$ cat config.mk
export PLATFORM = asap7
export DESIGN_NAME = lockin_plot_scheduler
export DESIGN_NICKNAME = d
export VERILOG_FILES = /design/src/rtl/lockin_plot_scheduler.sv
export SDC_FILE = /design/constraint.sdc
export NUM_CORES = 1
export LEC_CHECK = 0
export ABC_AREA = 0
export BUFFER_PORTS_ARGS = -buffer_cell BUFx2_ASAP7_75t_R
export CAP_MARGIN = 20
export CORE_MARGIN = 1.2
export CORE_UTILIZATION = 58
export CORNER = WC
export CTS_BUF_LIST = BUFx16f_ASAP7_75t_R
export DETAILED_ROUTE_END_ITERATION = 10
export MAX_ROUTING_LAYER = M5
export PLACE_DENSITY = 0.95
export SYNTH_ARGS = -nofsm -noshare
export SYNTH_HDL_FRONTEND = slang
export SYNTH_SLANG_ARGS = --single-unit
$ cat constraint.sdc
# times in ps, capacitances in fF
create_clock -name clk -period 1930 [get_ports clk]
set_clock_uncertainty 10 [all_clocks]
set_input_delay 289.5 -clock clk [delete_from_list [all_inputs] [get_ports clk]]
set_output_delay 289.5 -clock clk [all_outputs]
set_load 0.5 [all_outputs]
$ cat src/rtl/lockin_plot_scheduler.sv
// Lock-in plot scheduler: decimates/averages the CORDIC stream to one value per plot column
// and aligns each 320-column sweep to a frame-swap tick. Define LOCKIN_SCHED_AVG_EN for boxcar averaging.
module lockin_plot_scheduler #(
    parameter int CORDIC_WIDTH = 42,
    parameter int PLOT_COLS    = 320,
    parameter int MAX_LOG2     = 10
) (
    input  logic                    clk,
    input  logic                    rst,
    input  logic                    i_valid,
    input  logic [CORDIC_WIDTH-1:0] i_magnitude,
    input  logic [CORDIC_WIDTH-1:0] i_phase,
    input  logic                    i_swap_tick,
    input  logic                    i_run,
    input  logic                    i_single,
    input  logic [3:0]              i_decim_log2,
    output logic                    o_valid,
    output logic [CORDIC_WIDTH-1:0] o_magnitude,
    output logic [CORDIC_WIDTH-1:0] o_phase,
    output logic [8:0]              o_col,
    output logic                    o_sweep_done,
    output logic [1:0]              o_state
);
    localparam int AW = CORDIC_WIDTH + MAX_LOG2;

    typedef enum logic [1:0] {IDLE = 2'd0, ARMED = 2'd1, CAPTURE = 2'd2, HOLD = 2'd3} state_t;

    state_t                  state_q, state_d;
    logic                    single_req_q, single_req_d;
    logic [3:0]              k_q, k_d;
    logic [MAX_LOG2-1:0]     cnt_q, cnt_d;
    logic [8:0]              col_q, col_d;
    logic                    valid_q, valid_d;
    logic                    done_q, done_d;
    logic [CORDIC_WIDTH-1:0] mag_q, mag_d;
    logic [CORDIC_WIDTH-1:0] phs_q, phs_d;
    logic [8:0]              col_out_q, col_out_d;

    logic                    acc_clr, acc_add;
    logic [3:0]              k_clamped;
    logic [MAX_LOG2-1:0]     last_cnt;
    logic [CORDIC_WIDTH-1:0] col_mag, col_phs;

    assign k_clamped = (i_decim_log2 > 4'(MAX_LOG2)) ? 4'(MAX_LOG2) : i_decim_log2;
    // N-1 as an all-ones mask of k bits
    assign last_cnt  = {MAX_LOG2{1'b1}} >> (4'(MAX_LOG2) - k_q);

`ifdef LOCKIN_SCHED_AVG_EN
    logic        [AW-1:0] acc_mag_q, acc_mag_d, sum_mag;
    logic signed [AW-1:0] acc_phs_q, acc_phs_d, sum_phs;

    assign sum_mag = acc_mag_q + AW'(i_magnitude);
    assign sum_phs = acc_phs_q + {{MAX_LOG2{i_phase[CORDIC_WIDTH-1]}}, i_phase};
    // Arithmetic shift on the signed sum gives the floor of the mean
    assign col_mag = CORDIC_WIDTH'(sum_mag >> k_q);
    assign col_phs = CORDIC_WIDTH'(sum_phs >>> k_q);

    always_comb begin
        acc_mag_d = acc_mag_q;
        acc_phs_d = acc_phs_q;
        if (acc_clr) begin
            acc_mag_d = '0;
            acc_phs_d = '0;
        end else if (acc_add) begin
            acc_mag_d = sum_mag;
            acc_phs_d = sum_phs;
        end
    end

    always_ff @(posedge clk or posedge rst) begin
        if (rst) begin
            acc_mag_q <= '0;
            acc_phs_q <= '0;
        end else begin
            acc_mag_q <= acc_mag_d;
            acc_phs_q <= acc_phs_d;
        end
    end
`else
    assign col_mag = i_magnitude;
    assign col_phs = i_phase;
`endif

    always_comb begin
        state_d      = state_q;
        single_req_d = single_req_q | i_single;
        k_d          = k_q;
        cnt_d        = cnt_q;
        col_d        = col_q;
        valid_d      = 1'b0;
        done_d       = 1'b0;
        mag_d        = mag_q;
        phs_d        = phs_q;
        col_out_d    = col_out_q;
        acc_clr      = 1'b0;
        acc_add      = 1'b0;
        case (state_q)
            IDLE: begin
                if (i_run || i_single) state_d = ARMED;
            end
            ARMED: begin
                if (!i_run && !single_req_q) begin
                    state_d = IDLE;
                end else if (i_swap_tick) begin
                    k_d     = k_clamped;
                    cnt_d   = '0;
                    col_d   = '0;
                    acc_clr = 1'b1;
                    state_d = CAPTURE;
                end
            end
            CAPTURE: begin
                if (!i_run && !single_req_q) begin
                    state_d = IDLE;
                end else if (i_valid) begin
                    if (cnt_q == last_cnt) begin
                        valid_d   = 1'b1;
                        mag_d     = col_mag;
                        phs_d     = col_phs;
                        col_out_d = col_q;
                        cnt_d     = '0;
                        acc_clr   = 1'b1;
                        if (col_q == 9'(PLOT_COLS - 1)) begin
                            done_d       = 1'b1;
                            state_d      = HOLD;
                            // The finished sweep consumes the request; only a new pulse re-arms
                            single_req_d = i_single;
                        end else begin
                            col_d = col_q + 9'd1;
                        end
                    end else begin
                        cnt_d   = cnt_q + MAX_LOG2'(1);
                        acc_add = 1'b1;
                    end
                end
            end
            HOLD: begin
                if (i_swap_tick) begin
                    if (i_run || single_req_q || i_single) begin
                        state_d = ARMED;
                    end else begin
                        state_d      = IDLE;
                        single_req_d = 1'b0;
                    end
                end
            end
            default: state_d = IDLE;
        endcase
    end

    always_ff @(posedge clk or posedge rst) begin
        if (rst) begin
            state_q      <= IDLE;
            single_req_q <= 1'b0;
            k_q          <= '0;
            cnt_q        <= '0;
            col_q        <= '0;
            valid_q      <= 1'b0;
            done_q       <= 1'b0;
            mag_q        <= '0;
            phs_q        <= '0;
            col_out_q    <= '0;
        end else begin
            state_q      <= state_d;
            single_req_q <= single_req_d;
            k_q          <= k_d;
            cnt_q        <= cnt_d;
            col_q        <= col_d;
            valid_q      <= valid_d;
            done_q       <= done_d;
            mag_q        <= mag_d;
            phs_q        <= phs_d;
            col_out_q    <= col_out_d;
        end
    end

    assign o_valid      = valid_q;
    assign o_sweep_done = done_q;
    assign o_magnitude  = mag_q;
    assign o_phase      = phs_q;
    assign o_col        = col_out_q;
    assign o_state      = state_q;
endmodule
==> impl_results.md, run 1 <==
* CP startpoint kind: flop
* RSZ-0062 raised after global routing: no
* Detailed Routing Iterations Pass 1 at 4
* Synth Register Bits at 121
* Clock power frac at 55.0%
* Slew @ Worst Pin at approximately 320 ps
* Core area at 150 um^2
* Sw Ratio at between 20 and 30%
* CP max FO at about 100
* Setup Fix Bufs, Post-CTS at 0
* Ports at ~190
* Max-Cap Viols at 0
* Cts bufs inserted at 17
* Synth Warn # at 1
* Detailed Place HPWL at 1.40 mm
* Vias in the first global route at roughly 6400
* Seq pwr share at 31.0%
* Worst Hold Class: flop to flop
* Final setup violating endpoints at 0
* Largest net degree at the start of global routing at 100
* Die Width at about 15 um
* Post-Synthesis Cells at roughly 600
* Port bufs at 190
* Setup_tns at 0 ps
* Setup CP Type: flop to flop
* Async S/R FF share, synth at between 90% and 100%
* Fin crit period at 1018 ps
* Combinational share of power at roughly 14%
* Final wirelength at around 2 mm
* Via density at between 6 and 7
* CTS sink cnt at between 100 and 150
* Starting density of the core at ~59%
* Clock root buffer: BUFx16f
* DR iter-0 viols at ~350
* Clock transition at the registers of the reported paths at 16 ps
* Outcome: finished clean
* Placed insts at between 900 and 1000
* R2R Path Start: k_q[3]$_DFFE_PP0P_
* Final RePlAce weighted congestion at around 0.63
* Post-cts sizing count at 0
* Setup crit end kind: flop
* Synth Flop Type: DFFASRHQNx1
* Share of layout cells above drive strength 1 at 37.9%
* Final period util at a little over half
* Worst skew pair latency at about 82 ps
* CP required at just under 2000 ps
* Pint at 0.0000959 W
* CTS tree: built
* Gr ovfl total at 0
* Die Y at roughly 15 um
* Worst setup slack after layout at about 910 ps
* Routed len/inst at between 1.5 and 2 um
* Net switching power at about 0.00004 W
* GRT Util Overall at 14.4%
* Std cell rows at 45
* Power density over the cells at approximately 1200 mW/mm^2
* Worst setup path startpoint: k_q[3]$_DFFE_PP0P_
* First-pass GRT wire length at just over 3 mm
* Hold WS at 83.9 ps
* Seq/Total Area, Yosys at between 50% and 60%
* Top-area cell type share of the netlist area at around half
* DRT antenna net count at 0
* Mean Syn Cell Area at between 0.1 and 0.15 um^2
* H-tree levels at 4
* Via Count at between 6000 and 7000
* Hold Crit Start: single_req_q$_DFF_PP0_
* Post-placement worst setup slack at approximately 1000 ps
* Non-Filler Instances at between 1000 and 1500
* Hold-fix buffers, CTS at 0
* Pwr Total at roughly 0.00014 W
* # nets final at roughly 1000
* Cell taking the most area after synthesis: DFFASRHQNx1
* Final-report hold violation count at 0
* Area Overhead vs Synth at 26.8%
* Yosys cell types at 33
* Headroom to the max-slew limit at 1.32%
* Pins over their slew limit at 0
* Max clock buf depth at 2
* Critical path arrival at roughly 1100 ps
* Diodes inserted at 0
* Static Leak at about 1400 nW
* Drt drc at 0
* FMAX at ~1000 MHz
* Die area at about 220 um^2
* Synth area leaders: DFFASRHQNx1 (52%), OA21x2 (11%), AO21x1 (11%)
* Post-Synthesis Cell Area at 88.8 um^2
* VDD IR-drop max at 0.000545 V
## worst paths after layout
path | slack (ps) | depth (start not counted) | to
setup / recovery | 912 | 9 | o_phase[11]$_DFFE_PP0P_
hold / removal | 84 | 1 | single_req_q$_DFF_PP0_
setup reg to reg | 912 | 9 | o_phase[11]$_DFFE_PP0P_
hold reg to reg | 84 | 1 | single_req_q$_DFF_PP0_
max in group asynchronous | 1435 | 3 | o_magnitude[16]$_DFFE_PP0P_
min in group asynchronous | 264 | 2 | o_col[8]$_DFFE_PP0P_
## cells in the final DEF (no fill, tap or decap), types with 13 or more instances in the layout
cell | synthesis | layout
OA21x2 | 96 | 96
TIEHIx1 | 1 | 121
DFFASRHQNx1 | 121 | 121
OR3x1 | 13 | 13
BUFx16f | 0 | 17
NAND2x1 | 15 | 15
AO221x1 | 13 | 13
AO21x1 | 108 | 108
INVx1 | 122 | 123
AND3x1 | 23 | 23
BUFx2 | 25 | 190
## power by group through the flow
stage | combinational, W | clock (W) | sequential, W
2_1_floorplan | 0.0000156 | 0 | 0.0000417
3_3_place_gp | 0.0000186 | 0 | 0.0000427
3_5_place_dp | 0.0000188 | 0 | 0.0000428
4_1_cts | 0.0000189 | 0.0000753 | 0.0000422
5_1_grt | 0.0000201 | 0.0000778 | 0.0000425
6_report | 0.0000191 | 0.0000749 | 0.0000422
## per-stage QoR
stage / area, um^2 / util [%]
global placement: 106 / 71.1
detailed placement: 106 / 71.1
global route: 113 / 75.3
CTS: 113 / 75.3
finish: 113 / 75.3
floorplan: 94.1 / -
## state kept, by name, summed over array words and instances, names as in the netlist
register / cells
cnt_q: 10
col_q: 9
k_q: 4
o_col: 9
o_magnitude: 42
o_phase: 42
o_state: 2
o_sweep_done: 1
o_valid: 1
single_req_q: 1
## cell families (layout without fill, tap and decap cells)
logic type	after synthesis	after routing	share of synthesized area, %
compound gates	241	241	27.2
simple gates	86	86	8.73
flops	121	121	51.6
other cells	1	121	0.0492
xor+xnor	6	6	1.10
buf+inv	163	348	11.3
## synth_stat cells (2+ instances only)
cell / count
NOR2x1: 10
NAND2x1: 15
AND3x1: 23
OAI21x1: 9
AO32x1: 2
BUFx12f: 8
XNOR2x2: 3
AND4x1: 7
DFFASRHQNx1: 121
AO21x1: 108
BUFx6f: 2
OR3x1: 13
XOR2x2: 2
BUFx3: 5
OA211x2: 7
AOI211x1: 2
AO221x1: 13
AND2x2: 11
OA21x2: 96
BUFx2: 25
OR2x2: 3
INVx1: 122
## metal layers
metal | GRT usage (%) | wire, um | vias up
M1 | - | - | 2506
M2 | 24.6 | 635 | 3657
M3 | 21.3 | 935 | 611
M4 | 4.24 | 288 | 120
M5 | 4.47 | 120 | 0
M6 | - | 0 | 0
M7 | - | 0 | -
## critical path: stages, from the launching register on
cell,delay (ps)
DFFASRHQNx1,139
INVx1,92
AND2x2,62
OA22x2,40
OA211x2,55
AND4x1,29
BUFx5,68
NAND2x2,169
BUFx3,147
OA21x2,71
## final cells by class
type                    count  area, um^2
flip-flops and latches    121        45.9
fillers                   690        36.9
multi-input cells         333        32.9
repair buffers            194        14.3
clock buffers              17        5.45
inverters                 123        5.44
tie cells                 121        5.29
well taps                  90        2.62
clock inverters            14       0.846
Note: power is estimated with default switching activity, not from simulation.
==> run 2: changes to the inputs <==
- CORE_UTILIZATION: 58 -> 54
- PLACE_DENSITY: 0.95 -> 0.93
- clock period: 1930 -> 980 ps (I/O delays scaled with it)
==> run 2 against run 1 <==
  * Maximum frequency rose by 28%
  * Die area rose by 6.2%
  * Power rose by 95%
  * First-iteration DRC count fell by 46%
==> impl_results.md, run 2 (synthesis results as in run 1) <==
* Outcome: finished clean
* RSZ-0062 raised after global routing: no
* Placed insts at 985
* WL M4 at between 200 and 300 um
* Die Width at approximately 15 um
* Worst Hold Class: flop to flop
* Slew @ Worst Pin at ~280 ps
* Port bufs at 190
* CP required at 1013 ps
* Die Y at 15.2 um
* Most frequent cells in the layout: BUFx2 (191), INVx1 (123), DFFASRHQNx1 (121), TIEHIx1 (121), AO21x1 (108)
* Clock transition at the registers of the reported paths at around 15 ps
* Gr ovfl total at 0
* FMAX at roughly 1300 MHz
* Setup_tns at 0 ps
* CTS sink cnt at 121
* Non-Filler Instances at around 1000
* # nets final at between 1000 and 1500
* GRT Util Overall at about 14%
* Share of layout cells above drive strength 1 at a little under two fifths
* DRT antenna net count at 0
* Crit-path cells: INVx1 -> NAND2x1 -> OA33x2 -> AND4x1 -> AND4x1 -> BUFx3 -> AO21x1 -> OA21x2
* Largest net degree at the start of global routing at 95
* Headroom to the max-slew limit at 13.5%
* VDD IR-drop max at 0.00111 V
* CP max FO at just over 60
* FF/Latch Area at roughly 46 um^2
* Via Count at 6888
* Max clock buf depth at 2
* Fin crit period at 798 ps
* Net switching power at around 0.000076 W
* Diodes inserted at 0
* Setup CP Type: flop to flop
* Vias in the first global route at around 6300
* Std cell rows at 46
* CP startpoint kind: flop
* Fillcell total at 760
* M2 wire length at 653 um
* DR iter-0 viols at about 190
* CP delay by family, top: buffers and inverters
* Final-report hold violation count at 0
* Die area at between 200 and 250 um^2
* Critical-path top delay cell: BUFx3
* Detailed Routing Iterations Pass 1 at 4
* Detailed Place HPWL at 1.45 mm
* Post-placement worst setup slack at 214 ps
* Starting density of the core at a little under three fifths
* Power density over the cells at 2360 mW/mm^2
* Cells on Worst Hold Path at 1
* Hold-fix buffers, CTS at 0
* Worst skew pair latency at between 80 and 90 ps
* Final RePlAce weighted congestion at just under 0.6
* Core area at ~160 um^2
* Hold WS at approximately 85 ps
* Max-Cap Viols at 0
* Static Leak at 1380 nW
* CP peak stage delay at around 140 ps
* Setup Fix Bufs, Post-CTS at 0
* CP Buf/Inv Count at 2
* Reg2reg end: o_magnitude[26]$_DFFE_PP0P_
* Area Overhead vs Synth at 27.0%
* Via density at slightly below 7
* Critical path arrival at 831 ps
* First-pass GRT wire length at roughly 3.1 mm
* Final wirelength at about 2.0 mm
* R2r setup slk at 182 ps
* CP dominant cell by count: AND4x1
* Hold path endpoint: single_req_q$_DFF_PP0_
* Drt drc at 0
* Commonest non-fill, non-tap cell in the layout: BUFx2
* Final period util at between 80% and 90%
* Seq pwr share at a little under a third
* Cts bufs inserted at 17
* Post-cts sizing count at 0
* CTS tree: built
* Clock power frac at between 50% and 60%
* Footprint of the multi-input gates at 32.9 um^2
* R2R depth at 8
* H-tree levels at 4
* Clock root buffer: BUFx16f
* Ports at ~190
* Hold Crit Start: single_req_q$_DFF_PP0_
* Pins over their slew limit at 0
* Worst setup slack after layout at 182 ps
* Wire length on M3 at 959 um
* R2R Path Start: k_q[3]$_DFFE_PP0P_
* Combinational share of power at between 10% and 20%
* Pint at about 0.00019 W
* Routed len/inst at a little under 2 um
* Sw Ratio at 28.5%
* Setup crit end kind: flop
* Final setup violating endpoints at 0
[run 2: cell count changes in the layout (fill, tap and decap cells not counted)]
| cell | previous run | this run |
|---|---|---|
| BUFx2 | 190 | 191 |
| INVx2 | 10 | 6 |
| BUFx3 | 2 | 1 |
| BUFx6f | 0 | 1 |
| INVx4 | 2 | 4 |
[run 2: routing by layer]
layer  global-route usage, %  share of wire, %
M7                         -                 0
M3                      20.9                48
M4                      3.47                13
M2                      23.3                33
M6                         -                 0
M5                      4.55               6.3
[run 2: area by class of cell]
type,instances,share of cell area (%)
Clock inverter,12,0.698
Tie cell,121,4.69
Multi-Input combinational cell,333,29.1
Tap cell,92,2.38
Timing Repair Buffer,195,12.8
Inverter,123,4.82
Sequential cell,121,40.7
Clock buffer,17,4.83
[run 2: worst reg2reg max path, stage delays in order (launching register included)]
cell and delay, ps:
DFFASRHQNx1 139, INVx1 93, NAND2x1 53, OA33x2 46, AND4x1 51, AND4x1 121
BUFx3 140, AO21x1 74, OA21x2 35
[run 2: per-stage QoR]
stage / util, % / power [W] / cell area, um^2
after floorplan: - / 0.000112 / 94.1
final: 71.3 / 0.000266 / 113
after detailed placement: 67.3 / 0.000120 / 107
after global routing: 71.3 / 0.000274 / 113
after global placement: 67.3 / 0.000120 / 107
after CTS: 71.3 / 0.000267 / 113
[run 2: worst max path at each step]
stage                  startpoint                          end  cells after the start
2_1_floorplan                 rst         cnt_q[0]$_DFFE_PP0P_                      1
3_3_place_gp   k_q[3]$_DFFE_PP0P_         o_col[0]$_DFFE_PP0P_                      8
3_5_place_dp   k_q[3]$_DFFE_PP0P_  o_magnitude[18]$_DFFE_PP0P_                      8
4_1_cts        k_q[3]$_DFFE_PP0P_  o_magnitude[26]$_DFFE_PP0P_                      8
5_1_grt        k_q[3]$_DFFE_PP0P_  o_magnitude[26]$_DFFE_PP0P_                      8
6_report       k_q[3]$_DFFE_PP0P_  o_magnitude[26]$_DFFE_PP0P_                      8
[run 2: power groups by stage]
stage	Clock (W)	Combinational, W	Sequential, W
after floorplan	0	0.0000299	0.0000819
after global placement	0	0.0000357	0.0000840
after detailed placement	0	0.0000361	0.0000840
after CTS	0.000147	0.0000362	0.0000828
after global routing	0.000152	0.0000384	0.0000834
final	0.000147	0.0000364	0.0000829
